===== config.mk =====
export PLATFORM = ihp-sg13g2
export DESIGN_NAME = branch_cond_unit
export DESIGN_NICKNAME = d
export VERILOG_FILES = /design/src/rtl/branch_cond_unit_pkg.sv /design/src/rtl/branch_cond_unit_cond_eval.sv /design/src/rtl/branch_cond_unit.sv
export SDC_FILE = /design/constraint.sdc
export NUM_CORES = 1
export LEC_CHECK = 0
export BUFFER_PORTS_ARGS = -buffer_cell sg13g2_buf_1
export CAP_MARGIN = 20
export CORE_ASPECT_RATIO = 1.25
export CORE_MARGIN = 20
export CORE_UTILIZATION = 55
export DETAILED_ROUTE_END_ITERATION = 12
export PLACE_DENSITY = 0.8
export SYNTH_ARGS = -nofsm -noshare
export SYNTH_HDL_FRONTEND = slang
export SYNTH_SLANG_ARGS = --single-unit

===== constraint.sdc =====
create_clock -name clk -period 3.4 [get_ports clk]
set_input_delay 0.51 -clock clk [delete_from_list [all_inputs] [get_ports clk]]
set_output_delay 0.51 -clock clk [all_outputs]
set_load 0.005 [all_outputs]

===== src/rtl/branch_cond_unit_pkg.sv =====
`default_nettype none
// ============================================================================
// Module   : branch_cond_unit_pkg
// Brief    : Condition codes and FSM state encoding for the branch condition unit.
// Revision : 1.0
// ============================================================================
package branch_cond_unit_pkg;

  localparam logic [2:0] COND_EQZ = 3'd0;
  localparam logic [2:0] COND_NEZ = 3'd1;
  localparam logic [2:0] COND_GEZ = 3'd2;
  localparam logic [2:0] COND_LTZ = 3'd3;
  localparam logic [2:0] COND_GTZ = 3'd4;
  localparam logic [2:0] COND_LEZ = 3'd5;
  localparam logic [2:0] COND_EQA = 3'd6;
  localparam logic [2:0] COND_LTA = 3'd7;

  localparam logic [1:0] IDLE = 2'd0;
  localparam logic [1:0] EVAL = 2'd1;
  localparam logic [1:0] HOLD = 2'd2;

endpackage
`default_nettype wire


===== src/rtl/branch_cond_unit_cond_eval.sv =====
`default_nettype none
// ============================================================================
// Module   : cond_eval
// Brief    : Combinational branch-condition comparator (shared with ALU flags).
// Revision : 1.0
// ============================================================================
module cond_eval
  import branch_cond_unit_pkg::*;
#(
  parameter int DATA_WIDTH = 32
) (
  input  logic [DATA_WIDTH-1:0] b,
  input  logic [DATA_WIDTH-1:0] a,
  input  logic [2:0]            cond,
  output logic                  result
);

  logic w_zero;
  logic w_neg;

  assign w_zero = (b == '0);
  assign w_neg  = b[DATA_WIDTH-1];

  always_comb begin
    result = 1'b0;
    case (cond)
      COND_EQZ: result = w_zero;
      COND_NEZ: result = !w_zero;
      COND_GEZ: result = !w_neg;
      COND_LTZ: result = w_neg;
      COND_GTZ: result = !w_neg && !w_zero;
      COND_LEZ: result = w_neg || w_zero;
      COND_EQA: result = (b == a);
      COND_LTA: result = ($signed(b) < $signed(a));
      default:  result = 1'b0;
    endcase
  end

endmodule
`default_nettype wire


===== src/rtl/branch_cond_unit.sv =====
`default_nettype none
// ============================================================================
// Module   : branch_cond_unit
// Brief    : Branch condition evaluation with valid/ack hold, overrun flag and
//            saturating evaluation/taken counters.
// Revision : 1.0
// ============================================================================
module branch_cond_unit
  import branch_cond_unit_pkg::*;
#(
  parameter int DATA_WIDTH  = 32,
  parameter int CNT_WIDTH   = 16,
  parameter int REG_INPUT   = 0,
  parameter int LEGACY_MODE = 0
) (
  input  logic                  clk,
  input  logic                  clr,
  input  logic                  con_in,
  input  logic                  opa_in,
  input  logic [2:0]            ir_cond,
  input  logic [DATA_WIDTH-1:0] bus_mux_out,
  input  logic                  q_ack,
  input  logic                  cnt_clr,
  output logic                  q,
  output logic                  q_valid,
  output logic                  busy,
  output logic                  overrun,
  output logic [CNT_WIDTH-1:0]  eval_cnt,
  output logic [CNT_WIDTH-1:0]  taken_cnt
);

  localparam logic [CNT_WIDTH-1:0] c_cnt_one      = CNT_WIDTH'(1);
  localparam logic [1:0]           c_accept_state = (REG_INPUT != 0) ? EVAL : HOLD;

  logic [1:0]            r_state;
  logic [1:0]            w_next_state;
  logic [DATA_WIDTH-1:0] r_opa;
  logic [DATA_WIDTH-1:0] w_eval_b;
  logic [DATA_WIDTH-1:0] w_eval_a;
  logic [2:0]            w_cond_in;
  logic [2:0]            w_eval_cond;
  logic                  w_result;
  logic                  w_accept;
  logic                  w_register;
  logic                  w_overrun_set;
  logic                  r_q;
  logic                  r_overrun;
  logic [CNT_WIDTH-1:0]  r_eval_cnt;
  logic [CNT_WIDTH-1:0]  r_taken_cnt;

  generate
    if (LEGACY_MODE != 0) begin : g_legacy
      logic w_unused_cond;
      assign w_unused_cond = ir_cond[2];
      assign w_cond_in     = {1'b0, ir_cond[1:0]};
    end else begin : g_full
      assign w_cond_in = ir_cond;
    end
  endgenerate

  assign w_accept      = con_in && ((r_state == IDLE) || ((r_state == HOLD) && q_ack));
  assign w_overrun_set = con_in && (r_state == HOLD) && !q_ack;

  // Operand A is captured alongside B so a coincident opa_in never leaks in.
  generate
    if (REG_INPUT != 0) begin : g_reg_input
      logic [DATA_WIDTH-1:0] r_b;
      logic [DATA_WIDTH-1:0] r_a;
      logic [2:0]            r_cond;
      always_ff @(posedge clk or negedge clr) begin
        if (!clr) begin
          r_b    <= '0;
          r_a    <= '0;
          r_cond <= '0;
        end else if (w_accept) begin
          r_b    <= bus_mux_out;
          r_a    <= r_opa;
          r_cond <= w_cond_in;
        end
      end
      assign w_eval_b    = r_b;
      assign w_eval_a    = r_a;
      assign w_eval_cond = r_cond;
      assign w_register  = (r_state == EVAL);
    end else begin : g_direct
      assign w_eval_b    = bus_mux_out;
      assign w_eval_a    = r_opa;
      assign w_eval_cond = w_cond_in;
      assign w_register  = w_accept;
    end
  endgenerate

  cond_eval #(
    .DATA_WIDTH (DATA_WIDTH)
  ) u_cond_eval (
    .b      (w_eval_b),
    .a      (w_eval_a),
    .cond   (w_eval_cond),
    .result (w_result)
  );

  always_ff @(posedge clk or negedge clr) begin
    if (!clr) r_state <= IDLE;
    else      r_state <= w_next_state;
  end

  always_comb begin
    w_next_state = r_state;
    case (r_state)
      IDLE:    if (con_in) w_next_state = c_accept_state;
      EVAL:    w_next_state = HOLD;
      HOLD:    if (q_ack) w_next_state = con_in ? c_accept_state : IDLE;
      default: w_next_state = IDLE;
    endcase
  end

  always_comb begin
    busy    = (r_state == EVAL);
    q_valid = (r_state == HOLD);
  end

  always_ff @(posedge clk or negedge clr) begin
    if (!clr) begin
      r_opa       <= '0;
      r_q         <= 1'b0;
      r_overrun   <= 1'b0;
      r_eval_cnt  <= '0;
      r_taken_cnt <= '0;
    end else begin
      if (opa_in)        r_opa     <= bus_mux_out;
      if (w_register)    r_q       <= w_result;
      if (w_overrun_set) r_overrun <= 1'b1;
      if (cnt_clr) begin
        r_eval_cnt  <= '0;
        r_taken_cnt <= '0;
      end else if (w_register) begin
        if (r_eval_cnt != '1)              r_eval_cnt  <= r_eval_cnt + c_cnt_one;
        if (w_result && r_taken_cnt != '1) r_taken_cnt <= r_taken_cnt + c_cnt_one;
      end
    end
  end

  assign q         = r_q;
  assign overrun   = r_overrun;
  assign eval_cnt  = r_eval_cnt;
  assign taken_cnt = r_taken_cnt;

endmodule
`default_nettype wire


===== ihp-sg13g2_excerpts/config.mk =====
# From ihp-sg13g2/config.mk (excerpt)
# A value set with ?= is a default, which the design's own settings replace.
export DONT_USE_CELLS += \
sg13g2_lgcp_1 \
sg13g2_sighold \
sg13g2_slgcp_1 \
sg13g2_dfrbp_2
export IO_PLACER_V ?= Metal2
export IO_PLACER_H ?= Metal3
export MIN_ROUTING_LAYER    ?= Metal2
export MAX_ROUTING_LAYER    ?= Metal5

===== ihp-sg13g2_excerpts/tech.lef =====
# From ihp-sg13g2/lef/sg13g2_tech.lef (excerpt)
LAYER Metal2
  TYPE ROUTING ;
  DIRECTION VERTICAL ;
  PITCH 0.48 ;
  WIDTH 0.20 ;
END Metal2
LAYER Metal3
  TYPE ROUTING ;
  DIRECTION HORIZONTAL ;
  PITCH 0.42 ;
  WIDTH 0.20 ;
END Metal3
LAYER Metal4
  TYPE ROUTING ;
  DIRECTION VERTICAL ;
  PITCH 0.48 ;
  WIDTH 0.20 ;
END Metal4
LAYER Metal5
  TYPE ROUTING ;
  DIRECTION HORIZONTAL ;
  PITCH 0.42 ;
  WIDTH 0.20 ;
END Metal5
# From ihp-sg13g2/lef/sg13g2_stdcell.lef (excerpt)
SITE CoreSite
  CLASS CORE ;
  SIZE 0.48 BY 3.78 ;
END CoreSite

===== ihp-sg13g2_excerpts/setRC.tcl =====
# From ihp-sg13g2/setRC.tcl (excerpt)
# kohm/um and pF/um, for estimates until the routed wires are extracted.
set_layer_rc -layer Metal2 -resistance 2.53519E-03 -capacitance 1.69121E-04
set_layer_rc -layer Metal3 -resistance 1.54329E-03 -capacitance 1.82832E-04
set_layer_rc -layer Metal4 -resistance 6.31424E-04 -capacitance 1.66454E-04
set_layer_rc -layer Metal5 -resistance 6.84051E-04 -capacitance 8.57431E-05
set_wire_rc -signal -resistance 2.07259E-03 -capacitance 1.73072E-04
set_wire_rc -clock -resistance 2.48603E-03 -capacitance 1.44812E-04

===== ihp-sg13g2_excerpts/cells.lib =====
/* Parts of the Liberty data used for synthesis and timing (excerpt, values as in the source). It
   holds, for a selection of cell families, the type with the most instances after synthesis (run
   1). Some cells of the worst setup path after synthesis (run 1) are included. Some of that path's
   arcs have their delay table, in full. Further tables are examples, with their first few index
   points only. Other cells, attributes and tables are omitted. */
/* ihp-sg13g2/lib/sg13g2_stdcell_typ_1p20V_25C.lib */
library (sg13g2_stdcell_typ_1p20V_25C) {
  delay_model : table_lookup;
  capacitive_load_unit (1,pf);
  leakage_power_unit : "1pW";
  time_unit : "1ns";
  voltage_unit : "1V";
  nom_temperature : 25;
  nom_voltage : 1.2;
  operating_conditions (sg13g2_stdcell_typ_1p20V_25C) {
    process : 1;
    temperature : 25;
    voltage : 1.2;
  }
  lu_table_template (TIMING_DELAY_7x7ds1) {
    variable_1 : input_net_transition;
    variable_2 : total_output_net_capacitance;
  }
  power_lut_template (passive_POWER_7x1ds1) {
    variable_1 : input_transition_time;
  }
  cell (sg13g2_buf_8) {
    area : 23.5872;
    pin (X) {
      direction : "output";
      function : "A";
      max_capacitance : 2.4;
      timing () {
        related_pin : "A";
        timing_sense : positive_unate;
        timing_type : combinational;
        cell_fall (TIMING_DELAY_7x7ds1) {
          index_1 ("0.0186, 0.0966, 0.174, 0.3294, 0.6408, 1.263, 2.5074");
          index_2 ("0.001, 0.1872, 0.312, 0.5184, 0.864, 1.44, 2.4");
          values ( \
            "0.0630408, 0.128584, 0.164302, 0.222447, 0.319423, 0.480942, 0.749679", \
            "0.100198, 0.166951, 0.202729, 0.260967, 0.357986, 0.519298, 0.787991", \
            "0.124937, 0.193854, 0.229647, 0.287936, 0.384826, 0.546217, 0.814808", \
            "0.160674, 0.234479, 0.270332, 0.328381, 0.425315, 0.58644, 0.855168", \
            "0.209615, 0.292884, 0.329405, 0.386781, 0.483137, 0.643491, 0.912004", \
            "0.270826, 0.368124, 0.405768, 0.465241, 0.5607, 0.720198, 0.98756", \
            "0.347584, 0.465706, 0.509064, 0.569767, 0.666411, 0.82741, 1.09411" \
          );
        }
      }
    }
    pin (A) {
      direction : "input";
      capacitance : 0.00856578;
    }
  }
  cell (sg13g2_dfrbpq_1) {
    area : 48.9888;
    cell_leakage_power : 510.516;
    pin (Q) {
      direction : "output";
      function : "IQ";
      max_capacitance : 0.3;
    }
    pin (CLK) {
      direction : "input";
      capacitance : 0.00276968;
      internal_power () {
        rise_power (passive_POWER_7x1ds1) {
          index_1 ("0.0186, 0.0966, 0.174");
          values ( \
            "0.0110468, 0.0106605, 0.0106869" \
          );
        }
      }
    }
    pin (D) {
      direction : "input";
      capacitance : 0.00141962;
    }
    pin (RESET_B) {
      direction : "input";
      capacitance : 0.00508666;
    }
    ff (IQ,IQN) {
      clear : "RESET_B'";
      clocked_on : "CLK";
      next_state : "D";
    }
  }
  cell (sg13g2_inv_1) {
    area : 5.4432;
    cell_leakage_power : 63.0032;
    pin (Y) {
      direction : "output";
      function : "!(A)";
      max_capacitance : 0.3;
    }
    pin (A) {
      direction : "input";
      capacitance : 0.00286745;
    }
  }
  cell (sg13g2_mux2_1) {
    area : 18.144;
    cell_leakage_power : 246.339;
    pin (X) {
      direction : "output";
      function : "(!S*A0)+(S*A1)";
      max_capacitance : 0.3;
    }
    pin (A0) {
      direction : "input";
      capacitance : 0.00278055;
    }
    pin (A1) {
      direction : "input";
      capacitance : 0.00288461;
    }
    pin (S) {
      direction : "input";
      capacitance : 0.00505031;
    }
  }
  cell (sg13g2_nand4_1) {
    area : 10.8864;
    pin (Y) {
      direction : "output";
      function : "!(A*B*C*D)";
      max_capacitance : 0.3;
      timing () {
        related_pin : "B";
        timing_sense : negative_unate;
        timing_type : combinational;
        cell_fall (TIMING_DELAY_7x7ds1) {
          index_1 ("0.0186, 0.0966, 0.174, 0.3294, 0.6408, 1.263, 2.5074");
          index_2 ("0.001, 0.0234, 0.039, 0.0648, 0.108, 0.18, 0.3");
          values ( \
            "0.0712232, 0.249198, 0.371532, 0.573904, 0.912287, 1.4768, 2.41725", \
            "0.0971045, 0.281225, 0.404159, 0.607289, 0.945852, 1.51009, 2.45048", \
            "0.115536, 0.311595, 0.435433, 0.638403, 0.97753, 1.54208, 2.48256", \
            "0.142168, 0.366828, 0.495835, 0.701153, 1.0408, 1.60588, 2.54714", \
            "0.179651, 0.458491, 0.602686, 0.821321, 1.16821, 1.73442, 2.67545", \
            "0.235331, 0.597597, 0.774187, 1.02576, 1.4034, 1.98936, 2.93715", \
            "0.322433, 0.80121, 1.02814, 1.34115, 1.78887, 2.44142, 3.4374" \
          );
        }
      }
    }
    pin (A) {
      direction : "input";
      capacitance : 0.00287103;
    }
    pin (B) {
      direction : "input";
      capacitance : 0.00301034;
    }
    pin (C) {
      direction : "input";
      capacitance : 0.00302907;
    }
    pin (D) {
      direction : "input";
      capacitance : 0.00299934;
    }
  }
  cell (sg13g2_nor2_1) {
    area : 7.2576;
    cell_leakage_power : 82.9235;
    pin (Y) {
      direction : "output";
      function : "!(A+B)";
      max_capacitance : 0.3;
    }
    pin (A) {
      direction : "input";
      capacitance : 0.00304068;
    }
    pin (B) {
      direction : "input";
      capacitance : 0.00291906;
    }
  }
  cell (sg13g2_nor3_1) {
    area : 9.072;
    pin (Y) {
      direction : "output";
      function : "!(A+B+C)";
      max_capacitance : 0.3;
      timing () {
        related_pin : "B";
        timing_sense : negative_unate;
        timing_type : combinational;
        cell_rise (TIMING_DELAY_7x7ds1) {
          index_1 ("0.0186, 0.0966, 0.174, 0.3294, 0.6408, 1.263, 2.5074");
          index_2 ("0.001, 0.0234, 0.039, 0.0648, 0.108, 0.18, 0.3");
          values ( \
            "0.0713288, 0.270165, 0.406929, 0.632144, 1.00944, 1.63824, 2.68612", \
            "0.0964829, 0.298894, 0.436026, 0.66196, 1.03993, 1.66866, 2.71678", \
            "0.112423, 0.325133, 0.462346, 0.688677, 1.06671, 1.69619, 2.74478", \
            "0.133441, 0.375226, 0.51581, 0.743072, 1.12124, 1.75103, 2.80035", \
            "0.161297, 0.45986, 0.614888, 0.851935, 1.23404, 1.86441, 2.91316", \
            "0.203621, 0.587076, 0.772111, 1.03961, 1.44614, 2.08793, 3.13766", \
            "0.268895, 0.768212, 1.00489, 1.33168, 1.80298, 2.50073, 3.58586" \
          );
        }
      }
    }
    pin (A) {
      direction : "input";
      capacitance : 0.00301098;
    }
    pin (B) {
      direction : "input";
      capacitance : 0.00302226;
    }
    pin (C) {
      direction : "input";
      capacitance : 0.00289876;
    }
  }
  cell (sg13g2_o21ai_1) {
    area : 9.072;
    cell_leakage_power : 126.64;
    pin (Y) {
      direction : "output";
      function : "!((A1+A2)*B1)";
      max_capacitance : 0.3;
    }
    pin (A1) {
      direction : "input";
      capacitance : 0.00337155;
    }
    pin (A2) {
      direction : "input";
      capacitance : 0.0033406;
    }
    pin (B1) {
      direction : "input";
      capacitance : 0.00320963;
    }
  }
}

* Yosys cells after proc, flatten, opt, wreduce, memory -nomap -nowiden
Cells that the tools add are included.
** Storage, ports and cells
- Flip-flop bits (word level) :: 68
- Bits in latches :: 0
- Bits in writable memories :: 0
- Bits in read-only memories :: 0
- Input port bits :: 41
- Output and inout port bits :: 36
- Logic and storage cells :: 54
- Memories :: 0
** Operators by class
- Add/subtract/negate cells :: 2
- Multipliers :: 0
- Divide/modulo/power cells :: 0
- Magnitude comparators :: 1
- Equal/unequal tests :: 14
- Shift-type cells :: 0
- Muxes and demuxes :: 11
- Bitwise gates (word level) :: 0
- Reduce and logical (&&, ||, !) cells :: 20
** Operator list (count)
- $mux 16 :: 6
- $add 16x1->16 const B :: 2
- $eq 32x32->1 :: 1
- $logic_not 32->1 :: 1
- $lt 32x32->1 :: 1
- $ne 16x16->1 const B :: 2
- $eq 3x3->1 const B :: 4
- $pmux 1 s8 :: 1
- $eq 3x2->1 const B :: 2
- $logic_and 1x1->1 :: 6
- $mux 2 :: 3
- $pmux 2 s3 :: 1
- $reduce_and 2->1 :: 3
- $reduce_bool 2->1 :: 3
- $ne 2x2->1 const B :: 2
- $eq 3x1->1 const B :: 1
- $logic_not 1->1 :: 3
- $logic_not 3->1 :: 1
- $eq 2x1->1 const B :: 1
- $eq 2x2->1 const B :: 1
- $logic_not 2->1 :: 1
- $logic_or 1x1->1 :: 2

* Depth between registers and ports, before layout
Gate-level depths: netlist (run 1).
- Depth after elaboration :: 8
- Gate-level depth with buffers :: 11
- Depth with buffers taken out :: 9

* Modules after synthesis
A second synthesis (run 1) with hierarchy kept.
** Second synthesis, totals
- Cell total of the unflattened synthesis :: 449
- Area total of the unflattened synthesis :: 7313.8 um^2
** By module, submodules not included
- branch_cond_unit :: times used 1, cells each 275, area each 5566.6 um^2, seq. area each 3282.2 um^2
- cond_eval :: times used 1, cells each 174, area each 1747.2 um^2, seq. area each 0.0 um^2

* Least setup slack after synthesis (run 1)
No wires, ideal clock.
- Kind :: input to register
- Start :: in bus_mux_out[29]
- End :: reg r_taken_cnt[12] (netlist: taken_cnt[12])
- Setup time :: 0.122 ns
- Data arrival time :: 1.894 ns
- Data required time :: 3.278 ns
- Path slack :: 1.384 ns
- Cell stages on the path :: 11
- Path buffers :: 2
- Cell sequence :: buf_4 > xor2_1 > nor4_2 > nand4_1 > nor4_2 > nand4_1 > nand2_1 > a22oi_1 > buf_8 > nor3_1 > mux2_1
** On the way
- Longest elaborated chain between the ends :: 7
- Elaborated cells on any way between the ends :: 10
- Classes of those cells :: order compare (1); eq/ne (1); mux (1); reduce/logical (7)
** RTL lines
- from (decl) :: line branch_cond_unit.sv:21 : input logic [DATA_WIDTH-1:0] bus_mux_out,
- parallel branches: the longest is 3 deep, another holds $lt 32x32->1
- $pmux 1 s8 (*) :: line branch_cond_unit_cond_eval.sv:26 : case (cond)
- $logic_and 1x1->1 (*) :: line branch_cond_unit.sv:138 : if (w_result && r_taken_cnt != '1) r_taken_cnt <= r_taken_cnt + c_cnt_one;
- $reduce_bool 2->1 (no line) (*)
- $reduce_and 2->1 (no line) (*)
- to (signal assigned) :: line branch_cond_unit.sv:138
- to (decl) :: line branch_cond_unit.sv:49 : logic [CNT_WIDTH-1:0] r_taken_cnt;
Every way passes the cells marked *.
A chain may end at the register's enable or synchronous reset.

* Final worst setup path (run 1)
- Start :: in bus_mux_out[29]
- End :: reg r_taken_cnt[4] (netlist: taken_cnt[4])
The elaborated chain is that of the path after synthesis.

* Cells and area after synthesis (run 1), for the excerpt's cell types
** Instances and area
- dfrbpq_1 :: count 67, total area 3282.2 um^2
- nor2_1 :: count 43, total area 312.1 um^2
- mux2_1 :: count 34, total area 616.9 um^2
- inv_1 :: count 30, total area 163.3 um^2
- o21ai_1 :: count 29, total area 263.1 um^2
- nand4_1 :: count 17, total area 185.1 um^2
- nor3_1 :: count 9, total area 81.6 um^2
- buf_8 :: count 1, total area 23.6 um^2
- types not in the excerpt (26) :: count 221, total area 2331.4 um^2
- all cells :: count 451, total area 7259.3 um^2

* Cell delays on the worst setup path before layout (run 1)
No wires, ideal clock.
** Start of the path
- Kind :: input to register
- Arrival at the input port :: 0.5100 ns
** Arc by arc
- buf_4 :: pins A to X, edge in and out fall to fall, input slew 0.0000 ns, load 0.0198 pF, arc delay 0.0665 ns, output arrival 0.5765 ns
- xor2_1 :: pins B to X, edge in and out fall to fall, input slew 0.0295 ns, load 0.0058 pF, arc delay 0.0985 ns, output arrival 0.6750 ns
- nor4_2 :: pins A to Y, edge in and out fall to rise, input slew 0.0576 ns, load 0.0057 pF, arc delay 0.1520 ns, output arrival 0.8269 ns
- nand4_1 :: pins B to Y, edge in and out rise to fall, input slew 0.1128 ns, load 0.0083 pF, arc delay 0.1618 ns, output arrival 0.9888 ns
- nor4_2 :: pins A to Y, edge in and out fall to rise, input slew 0.1356 ns, load 0.0062 pF, arc delay 0.1765 ns, output arrival 1.1653 ns
- nand4_1 :: pins A to Y, edge in and out rise to fall, input slew 0.1213 ns, load 0.0059 pF, arc delay 0.1306 ns, output arrival 1.2959 ns
- nand2_1 :: pins B to Y, edge in and out fall to rise, input slew 0.1148 ns, load 0.0060 pF, arc delay 0.0748 ns, output arrival 1.3707 ns
- a22oi_1 :: pins A1 to Y, edge in and out rise to fall, input slew 0.0558 ns, load 0.0139 pF, arc delay 0.1172 ns, output arrival 1.4879 ns
- buf_8 :: pins A to X, edge in and out fall to fall, input slew 0.1080 ns, load 0.0360 pF, arc delay 0.1164 ns, output arrival 1.6044 ns
- nor3_1 :: pins B to Y, edge in and out fall to rise, input slew 0.0319 ns, load 0.0051 pF, arc delay 0.1121 ns, output arrival 1.7165 ns
- mux2_1 :: pins S to X, edge in and out rise to fall, input slew 0.1112 ns, load 0.0014 pF, arc delay 0.1773 ns, output arrival 1.8938 ns
** End of the path
- Data arrival time :: 1.8938 ns
- Data required time :: 3.2782 ns
- Path slack :: 1.3844 ns

==> flow_summary.json, run 1 <==
{
  "outcome": "finished with violations",
  "violations": "max-fanout violations",
  "drv_fanout": 1,
  "nNetsFinal": 589,
  "yosys_warnings": 1,
  "ant_nets": 0,
  "cp-start-kind": "input port",
  "required_ns": 3.61,
  "hold_path_depth": 1,
  "final.min_clock_period_ns": 2.18,
  "nWellTaps": 0,
  "cts_root_buf": "buf_4",
  "power.leakage_uw": 0.323,
  "cp_top_family": "simple AND/OR/NAND/NOR gates",
  "finalSetupTns_ns": 0,
  "syn2layout_area_growth_pct": 13.8,
  "worstSetupPathType": "input port to flip-flop",
  "endpoint_kind": "flip-flop",
  "maxSlewHeadroom": 0.865,
  "placed_area_um2": 7800,
  "place_congestion": 0.523,
  "cts_resized": 0,
  "yosysSeqAreaShare": 0.452,
  "syn-cell-area_um2": 7260,
  "die-height_um": 168,
  "crit_chain": "buf_1 -> nor4_1 -> nand4_1 -> nor2_1 -> mux2_1 -> o21ai_1 -> nand2_1 -> a22oi_1 -> buf_1 -> nor2_1 -> mux2_1",
  "grt_antenna_before_repair": 0,
  "grt_use_total": 0.0805,
  "clkTransAtPathRegs_ns": 0.03,
  "rrSetupSlack_ns": 1.24,
  "cts_tree": "built",
  "report.final.slew_viol_count": 0,
  "synth.avg_cell_area_um2": 16.1,
  "tightest_slew_ns": 0.339,
  "synth_cells": 451,
  "worstHoldEndpoint": "overrun$_DFFE_PN0P_",
  "drive_gt1_frac": 0.0429,
  "hold_start": "overrun$_DFFE_PN0P_",
  "post-cts-setup-buffers": 0,
  "cts_max_level": 4,
  "syn-num-nets": 492,
  "hold_buffers": 0,
  "hold_path_class": "flip-flop to flip-flop",
  "fmax_mhz": 458,
  "cpMaxStageDelayCell": "nor4_1",
  "synth.distinct_cells": 34,
  "cts.sinks": 67,
  "crit_buf_inv": 2,
  "port_buffers": 75,
  "peakVddDrop_mv": 2.84,
  "critPathMaxFanout": 7,
  "finalInstanceArea_um2": 8260,
  "mostFrequentLayoutCells": "97 x buf_1, 67 x dfrbpq_1, 43 x nor2_1, 43 x inv_1, 34 x mux2_1",
  "core_area_um2": 12800,
  "setup_viol": 0,
  "die_width_um": 143,
  "drtIter0Drc": 156,
  "finalHoldViolCount": 0,
  "route.vias.total": 3536,
  "grt_first_pass_wirelength_um": 21900,
  "maxCapViolCount": 0,
  "synth_flop_cell": "dfrbpq_1",
  "ys_ff_latch": 67,
  "grt_pass1_vias": 3463,
  "drc": 0,
  "clock_latency_ns": 0.33,
  "dpl.hpwl_um": 11100,
  "start_util": 0.569,
  "grt_max_degree": 17,
  "rsz0062_at_grt": "false",
  "die_area_um2": 24000,
  "via_per_inst": 6.33,
  "clk_path_buf_depth": 2,
  "layout_commonest_cell": "buf_1",
  "r2r-start": "taken_cnt[2]$_DFFE_PN0P_",
  "fp-row-count": 33,
  "ios": 77,
  "crit_path_max_incr_delay_ns": 0.31,
  "numCtsBuffers": 17,
  "diodes": 0,
  "min_period_over_period": 0.642,
  "power_density_nw_per_um2": 231,
  "grt_overflow": 0,
  "wire_per_inst_um": 25.1,
  "drt-pass1-iter-count": 4,
  "worst_clock_skew_ns": 0.00405,
  "worstPathArrival_ns": 2.39,
  "rr_worst_depth": 10,
  "r2r-end": "taken_cnt[4]$_DFFE_PN0P_",
  "finalWirelength_um": 14000
}
-- kinds of logic (layout without fill, tap and decap cells) --
logic type,Yosys count,in the layout,synth area share
muxes,34,34,0.0850
and+or+nand+nor,200,200,0.256
DFF,67,67,0.452
xor gates and xnor gates,36,36,0.0720
AOI/OAI and AO/OA,64,64,0.0890
other,1,1,0.00100
buffers and inverters,49,157,0.0447
-- synth_stat cells, types with 3 or more instances --
library cell | n | share of area
nor2b_1 | 27 | 0.034
and4_1 | 3 | 0.0060
mux2_1 | 34 | 0.085
buf_1 | 17 | 0.017
a21o_1 | 4 | 0.0070
nor4_2 | 3 | 0.0090
nand2_1 | 26 | 0.026
nand3b_1 | 3 | 0.0052
nand2b_1 | 19 | 0.024
nor3_1 | 9 | 0.011
dfrbpq_1 | 67 | 0.45
nand4_1 | 17 | 0.025
or3_1 | 3 | 0.0052
o21ai_1 | 29 | 0.036
xor2_1 | 21 | 0.042
and2_1 | 6 | 0.0075
nor2_1 | 43 | 0.043
inv_1 | 30 | 0.022
a21oi_1 | 19 | 0.024
nand3_1 | 15 | 0.019
a221oi_1 | 8 | 0.016
a22oi_1 | 4 | 0.0060
xnor2_1 | 15 | 0.030
nor4_1 | 16 | 0.024
and3_1 | 4 | 0.0070
-- state kept, by name, summed over array words and instances (netlist names) --
register   flops
r_opa         32
eval_cnt      16
taken_cnt     16
overrun        1
q              1
r_state        1
-- stage by stage --
stage / utilization / cells / hold slack (ns) / setup WS [ns] / total power, uW
floorplan: - / 451 / 0.273 / 1.38 / 1250
global placement: 0.612 / 529 / 0.273 / 0.941 / 1310
detailed placement: 0.612 / 529 / 0.279 / 0.918 / 1310
CTS: 0.648 / 559 / 0.287 / 1.27 / 1920
global route: 0.648 / 559 / 0.298 / 1.07 / 1980
finish: 0.648 / 559 / 0.286 / 1.22 / 1910
-- layer usage --
| metal | up-vias | routed length, um | track usage |
|---|---|---|---|
| Metal1 | 1830 | - | - |
| Metal3 | 88 | 5770 | 0.117 |
| Metal5 | - | 0 | 0 |
| Metal4 | 0 | 464 | 0 |
| Metal2 | 1618 | 7790 | 0.216 |
-- layout make-up --
class | count | area [um^2]
fillers | 638 | 4490
multi-input cells | 334 | 3650
flip-flops and latches | 67 | 3280
repair buffers | 97 | 704
clock buffers | 17 | 392
inverters | 30 | 163
clock inverters | 13 | 70.8
tie cells | 1 | 7.26
-- worst max path at each step --
stage | from | endpoint | slack, ns | cells after the start
after floorplan | bus_mux_out[29] | taken_cnt[12]$_DFFE_PN0P_ | 1.38 | 11
after global placement | bus_mux_out[28] | taken_cnt[7]$_DFFE_PN0P_ | 0.94 | 11
after detailed placement | bus_mux_out[29] | taken_cnt[7]$_DFFE_PN0P_ | 0.92 | 11
after CTS | bus_mux_out[29] | taken_cnt[4]$_DFFE_PN0P_ | 1.27 | 11
after global routing | bus_mux_out[29] | taken_cnt[7]$_DFFE_PN0P_ | 1.07 | 11
final | bus_mux_out[29] | taken_cnt[4]$_DFFE_PN0P_ | 1.22 | 11
-- power breakdown --
| group | switching [uW] | total, uW | internal [uW] |
|---|---|---|---|
| Clock | 236 | 602 | 366 |
| Sequential | 24.3 | 1130 | 1100 |
| Combinational | 98.4 | 179 | 80.1 |
| Total | 358 | 1910 | 1550 |
Power figures use the tool's default switching activity.
==> run 2: changes to the inputs <==
--- a/config.mk
+++ b/config.mk
@@ -9,9 +9,9 @@
 export CAP_MARGIN = 20
 export CORE_ASPECT_RATIO = 1.25
 export CORE_MARGIN = 20
-export CORE_UTILIZATION = 55
+export CORE_UTILIZATION = 51
 export DETAILED_ROUTE_END_ITERATION = 12
-export PLACE_DENSITY = 0.8
+export PLACE_DENSITY = 0.78
 export SYNTH_ARGS = -nofsm -noshare
 export SYNTH_HDL_FRONTEND = slang
 export SYNTH_SLANG_ARGS = --single-unit
==> constraint.sdc (replaced) <==
create_clock -name clk -period 2 [get_ports clk]
set_input_delay 0.3 -clock clk [delete_from_list [all_inputs] [get_ports clk]]
set_output_delay 0.3 -clock clk [all_outputs]
set_load 0.005 [all_outputs]
==> flow_summary.json, run 2 (same netlist as run 1, synthesis figures left out) <==
{
  "cp-start-kind": "flip-flop",
  "crit_chain": "xor2_1 -> nor4_2 -> nand4_1 -> nor4_2 -> nand4_1 -> nand2_1 -> a22oi_1 -> buf_2 -> nor3_1 -> mux2_1",
  "worstSetupPathType": "flip-flop to flip-flop",
  "mostFrequentLayoutCells": "119 x buf_1, 67 x dfrbpq_1, 43 x nor2_1, 43 x inv_1, 34 x mux2_1",
  "power.leakage_uw": 0.364,
  "total_power_uw": 3260,
  "critPathMaxFanout": 7,
  "ios": 77,
  "start_util": 0.532,
  "power_density_nw_per_um2": 384,
  "dpl.hpwl_um": 10900,
  "grt_antenna_before_repair": 0,
  "clk_path_buf_depth": 2,
  "min_period_over_period": 0.919,
  "report.final.slew_viol_count": 0,
  "fp-row-count": 34,
  "grt_pass1_vias": 3642,
  "hold_path_class": "input port to flip-flop",
  "place_congestion": 0.550,
  "wire_per_inst_um": 24.1,
  "route.vias.total": 3616,
  "rsz0062_at_grt": "false",
  "worst_clock_skew_ns": 0.00467,
  "drtIter0Drc": 259,
  "grt_use_total": 0.0781,
  "numCtsBuffers": 17,
  "cts_tree": "built",
  "nNetsFinal": 618,
  "tightest_slew_ns": 0.322,
  "outcome": "finished with violations",
  "fillers": 705,
  "cts_max_level": 4,
  "drc": 0,
  "finalHoldViolCount": 0,
  "nWellTaps": 0,
  "required_ns": 2.22,
  "cpMaxStageDelayCell": "dfrbpq_1",
  "layout_commonest_cell": "buf_1",
  "drive_gt1_frac": 0.0527,
  "via_per_inst": 6.15,
  "regMostFlops": "r_opa",
  "final.min_clock_period_ns": 1.84,
  "maxCapViolCount": 0,
  "port_buffers": 75,
  "drv_fanout": 1,
  "endpoint_kind": "flip-flop",
  "drt-pass1-iter-count": 4,
  "post-route-util": 0.623,
  "fmax_mhz": 544,
  "violations": "max-fanout violations",
  "grt_overflow": 0,
  "cts_root_buf": "buf_4",
  "cp_top_family": "simple AND/OR/NAND/NOR gates",
  "finalWirelength_um": 14200,
  "clock_latency_ns": 0.34,
  "worstPathArrival_ns": 2.06,
  "core_area_um2": 13600,
  "peakVddDrop_mv": 3.48,
  "die_width_um": 147,
  "largest_reg_flops": 32,
  "syn2layout_area_growth_pct": 16.9,
  "cts_resized": 0,
  "grt_first_pass_wirelength_um": 22700,
  "maxSlewHeadroom": 0.871,
  "ant_nets": 0,
  "clkTransAtPathRegs_ns": 0.03,
  "cts.sinks": 67,
  "crit_buf_inv": 1,
  "die-height_um": 173,
  "grt_max_degree": 17,
  "diodes": 0,
  "setup_viol": 0,
  "die_area_um2": 25400,
  "post-cts-setup-buffers": 0,
  "crit_path_max_incr_delay_ns": 0.22
}
==> run 2: changes by cell type in the layout (fill, tap and decap cells not counted) <==
cell | previous run | this run
buf_1 | 97 | 119
buf_2 | 0 | 7
==> run 2: worst paths after layout <==
| kind | endpoint | startpoint | cells past startpoint | slack, ns |
|---|---|---|---|---|
| setup / recovery | taken_cnt[12]$_DFFE_PN0P_ | r_opa[30]$_DFFE_PN0P_ | 10 | 0.16 |
| hold / removal | r_state[1]$_DFFE_PN0P_ | con_in | 2 | 0.15 |
| setup reg to reg | taken_cnt[12]$_DFFE_PN0P_ | r_opa[30]$_DFFE_PN0P_ | 10 | 0.16 |
| hold reg to reg | overrun$_DFFE_PN0P_ | overrun$_DFFE_PN0P_ | 1 | 0.30 |
| max in group asynchronous | eval_cnt[6]$_DFFE_PN0P_ | clr | 3 | 1.18 |
| min in group asynchronous | r_opa[23]$_DFFE_PN0P_ | clr | 1 | 0.30 |
==> run 2: routing by layer <==
layer	GRT usage	part of all wire	routed length, um
Metal5	0	0	0
Metal2	0.203	0.54	7600
Metal3	0.116	0.43	6030
Metal4	0.00428	0.039	558
==> run 2: cell type report <==
type	count	area, um^2	share of cell area
timing repair buffer	126	927	0.109
tie	1	7.26	0.000855
multi-input combinational	334	3650	0.429
inverter	30	163	0.0192
sequential	67	3280	0.387
clock buffer	17	392	0.0462
clock inverter	13	70.8	0.00834
==> run 2: power by group <==
group	switching (uW)	internal (uW)
registers	43.0	1880
logic	168	145
clock network	405	623
==> run 2: per-stage QoR <==
stage | instance area, um^2 | TNS (ns) | hold WS (ns) | instances | worst slack (ns)
floorplan | 7260 | 0 | 0.273 | 451 | 0.194
global placement | 8030 | -0.0204 | 0.284 | 558 | -0.00750
detailed placement | 8030 | -0.665 | 0.287 | 558 | -0.0918
CTS | 8490 | 0 | 0.143 | 588 | 0.124
global route | 8490 | 0 | 0.146 | 588 | 0.00973
finish | 8490 | 0 | 0.152 | 588 | 0.162
==> run 2: timing repair <==
item	in CTS	in global routing
hold buffers	0	0
endpoints found under the setup margin	0	3
endpoints found under the hold margin	0	0
==> run 3: changes to the inputs <==
--- a/config.mk
+++ b/config.mk
@@ -11,7 +11,7 @@
 export CORE_MARGIN = 20
 export CORE_UTILIZATION = 51
 export DETAILED_ROUTE_END_ITERATION = 12
-export PLACE_DENSITY = 0.78
+export PLACE_DENSITY = 0.82
 export SYNTH_ARGS = -nofsm -noshare
 export SYNTH_HDL_FRONTEND = slang
 export SYNTH_SLANG_ARGS = --single-unit
==> flow_summary.json, run 3 (same netlist as run 1, synthesis figures left out) <==
{
  "outcome": "finished with violations",
  "violations": "max-fanout violations",
  "rsz0062_at_grt": "false",
  "cts.sinks": 67,
  "die_width_um": 147,
  "cts_root_buf": "buf_4",
  "drt-pass1-iter-count": 4,
  "drv_fanout": 1,
  "hold_path_class": "input port to flip-flop",
  "grt_max_degree": 17,
  "die-height_um": 173,
  "largest_reg_flops": 32,
  "ant_nets": 0,
  "place_congestion": 0.544,
  "peakVddDrop_mv": 3.61,
  "cts_tree": "built",
  "grt_pass1_vias": 3538,
  "grt_use_total": 0.0768,
  "setup_viol": 0,
  "nNetsFinal": 616,
  "layout_commonest_cell": "buf_1",
  "finalHoldViolCount": 0,
  "via_per_inst": 6.12,
  "worst_clock_skew_ns": 0.00529,
  "timing.hold.ws_ns": 0.164,
  "pre_cts_ws_ns": -0.0998,
  "worstPathArrival_ns": 2.06,
  "required_ns": 2.22,
  "min_period_over_period": 0.921,
  "cp-start-kind": "flip-flop",
  "power_density_nw_per_um2": 384,
  "total_power_uw": 3260,
  "grt_first_pass_wirelength_um": 22300,
  "maxSlewHeadroom": 0.868,
  "port_buffers": 75,
  "route.vias.total": 3585,
  "critPathMaxFanout": 7,
  "endpoint_kind": "flip-flop",
  "numCtsBuffers": 17,
  "fp-row-count": 34,
  "worstSetupPathType": "flip-flop to flip-flop",
  "cts_max_level": 4,
  "area.sequential_um2": 3280,
  "ios": 77,
  "grt_antenna_before_repair": 0,
  "drc": 0,
  "syn2layout_area_growth_pct": 16.9,
  "mostFrequentLayoutCells": "116 x buf_1, 67 x dfrbpq_1, 43 x nor2_1, 43 x inv_1, 34 x mux2_1",
  "drive_gt1_frac": 0.0563,
  "clk_path_buf_depth": 2,
  "finalWirelength_um": 14300,
  "wire_per_inst_um": 24.5,
  "dpl.hpwl_um": 11200,
  "maxCapViolCount": 0,
  "clkTransAtPathRegs_ns": 0.03,
  "fillers": 698,
  "power.leakage_uw": 0.368,
  "core_area_um2": 13600,
  "final.min_clock_period_ns": 1.84,
  "drtIter0Drc": 249,
  "grt_overflow": 0,
  "regMostFlops": "r_opa",
  "die_area_um2": 25400,
  "start_util": 0.532,
  "nWellTaps": 0,
  "multi_input_area_um2": 3660,
  "setup_slack_ns": 0.158,
  "report.final.slew_viol_count": 0,
  "diodes": 0,
  "clock_latency_ns": 0.34,
  "tightest_slew_ns": 0.330,
  "fmax_mhz": 543
}
-- run 3: cell count changes in the layout (fill, tap and decap cells not counted) --
cell    delta
nor4_2     +1
buf_1      -3
nor4_1     -1
buf_2      +1
-- run 3: final timing paths --
path                                            start                  endpoint  slack (ns)  depth (start not counted)
worst max-delay path            r_opa[30]$_DFFE_PN0P_  taken_cnt[2]$_DFFE_PN0P_        0.16                         11
worst min-delay path                           con_in    r_state[1]$_DFFE_PN0P_        0.16                          2
worst max register to register  r_opa[30]$_DFFE_PN0P_  taken_cnt[2]$_DFFE_PN0P_        0.16                         11
worst min register to register    overrun$_DFFE_PN0P_       overrun$_DFFE_PN0P_        0.30                          1
max in group asynchronous                         clr  taken_cnt[2]$_DFFE_PN0P_        1.18                          3
min in group asynchronous                         clr     r_opa[31]$_DFFE_PN0P_        0.35                          1
-- run 3: final cells by class --
cell class,count,area share
inverters,30,0.0192
repair buffers,124,0.108
multi-input cells,334,0.431
tie cells,1,0.000855
clock inverters,13,0.00834
clock buffers,17,0.0462
flip-flops and latches,67,0.387
-- run 3: worst max-delay path, stage by stage (launching register included) --
cell	delay, ns
dfrbpq_1	0.22
xor2_1	0.13
nor4_2	0.17
nand4_1	0.12
buf_2	0.11
nor4_2	0.18
nand4_1	0.17
nand2_1	0.09
a22oi_1	0.09
buf_2	0.14
nor3_1	0.13
mux2_1	0.19
-- run 3: power by group --
group	switching, uW	total [uW]	internal [uW]
clock network	401	1020	622
registers	43.0	1920	1880
logic	171	315	144
total	615	3260	2640
-- run 3: timing repair --
action / CTS / global route
setup buffers: 0 / 2
hold buffers: 0 / 0
endpoints found under the setup margin: 0 / 5
hold endpoints to repair: 0 / 0
resized for setup: 0 / 1
-- run 3: stage by stage --
stage | area [um^2] | setup TNS [ns] | std cells | util
after floorplan | 7260 | 0 | 451 | -
after global placement | 8000 | -0.270 | 554 | 0.587
after detailed placement | 8000 | -0.473 | 554 | 0.587
after CTS | 8460 | 0 | 584 | 0.620
after global routing | 8490 | 0 | 586 | 0.622
final | 8490 | 0 | 586 | 0.622
-- run 3: per-layer routing --
| layer | routed length [um] | part of all wire | up-vias | track usage |
|---|---|---|---|---|
| Metal4 | 523 | 0.036 | 2 | 0.00286 |
| Metal3 | 5770 | 0.40 | 95 | 0.108 |
| Metal1 | - | - | 1874 | - |
| Metal5 | 2 | 0.00014 | - | 0 |
| Metal2 | 8050 | 0.56 | 1614 | 0.208 |
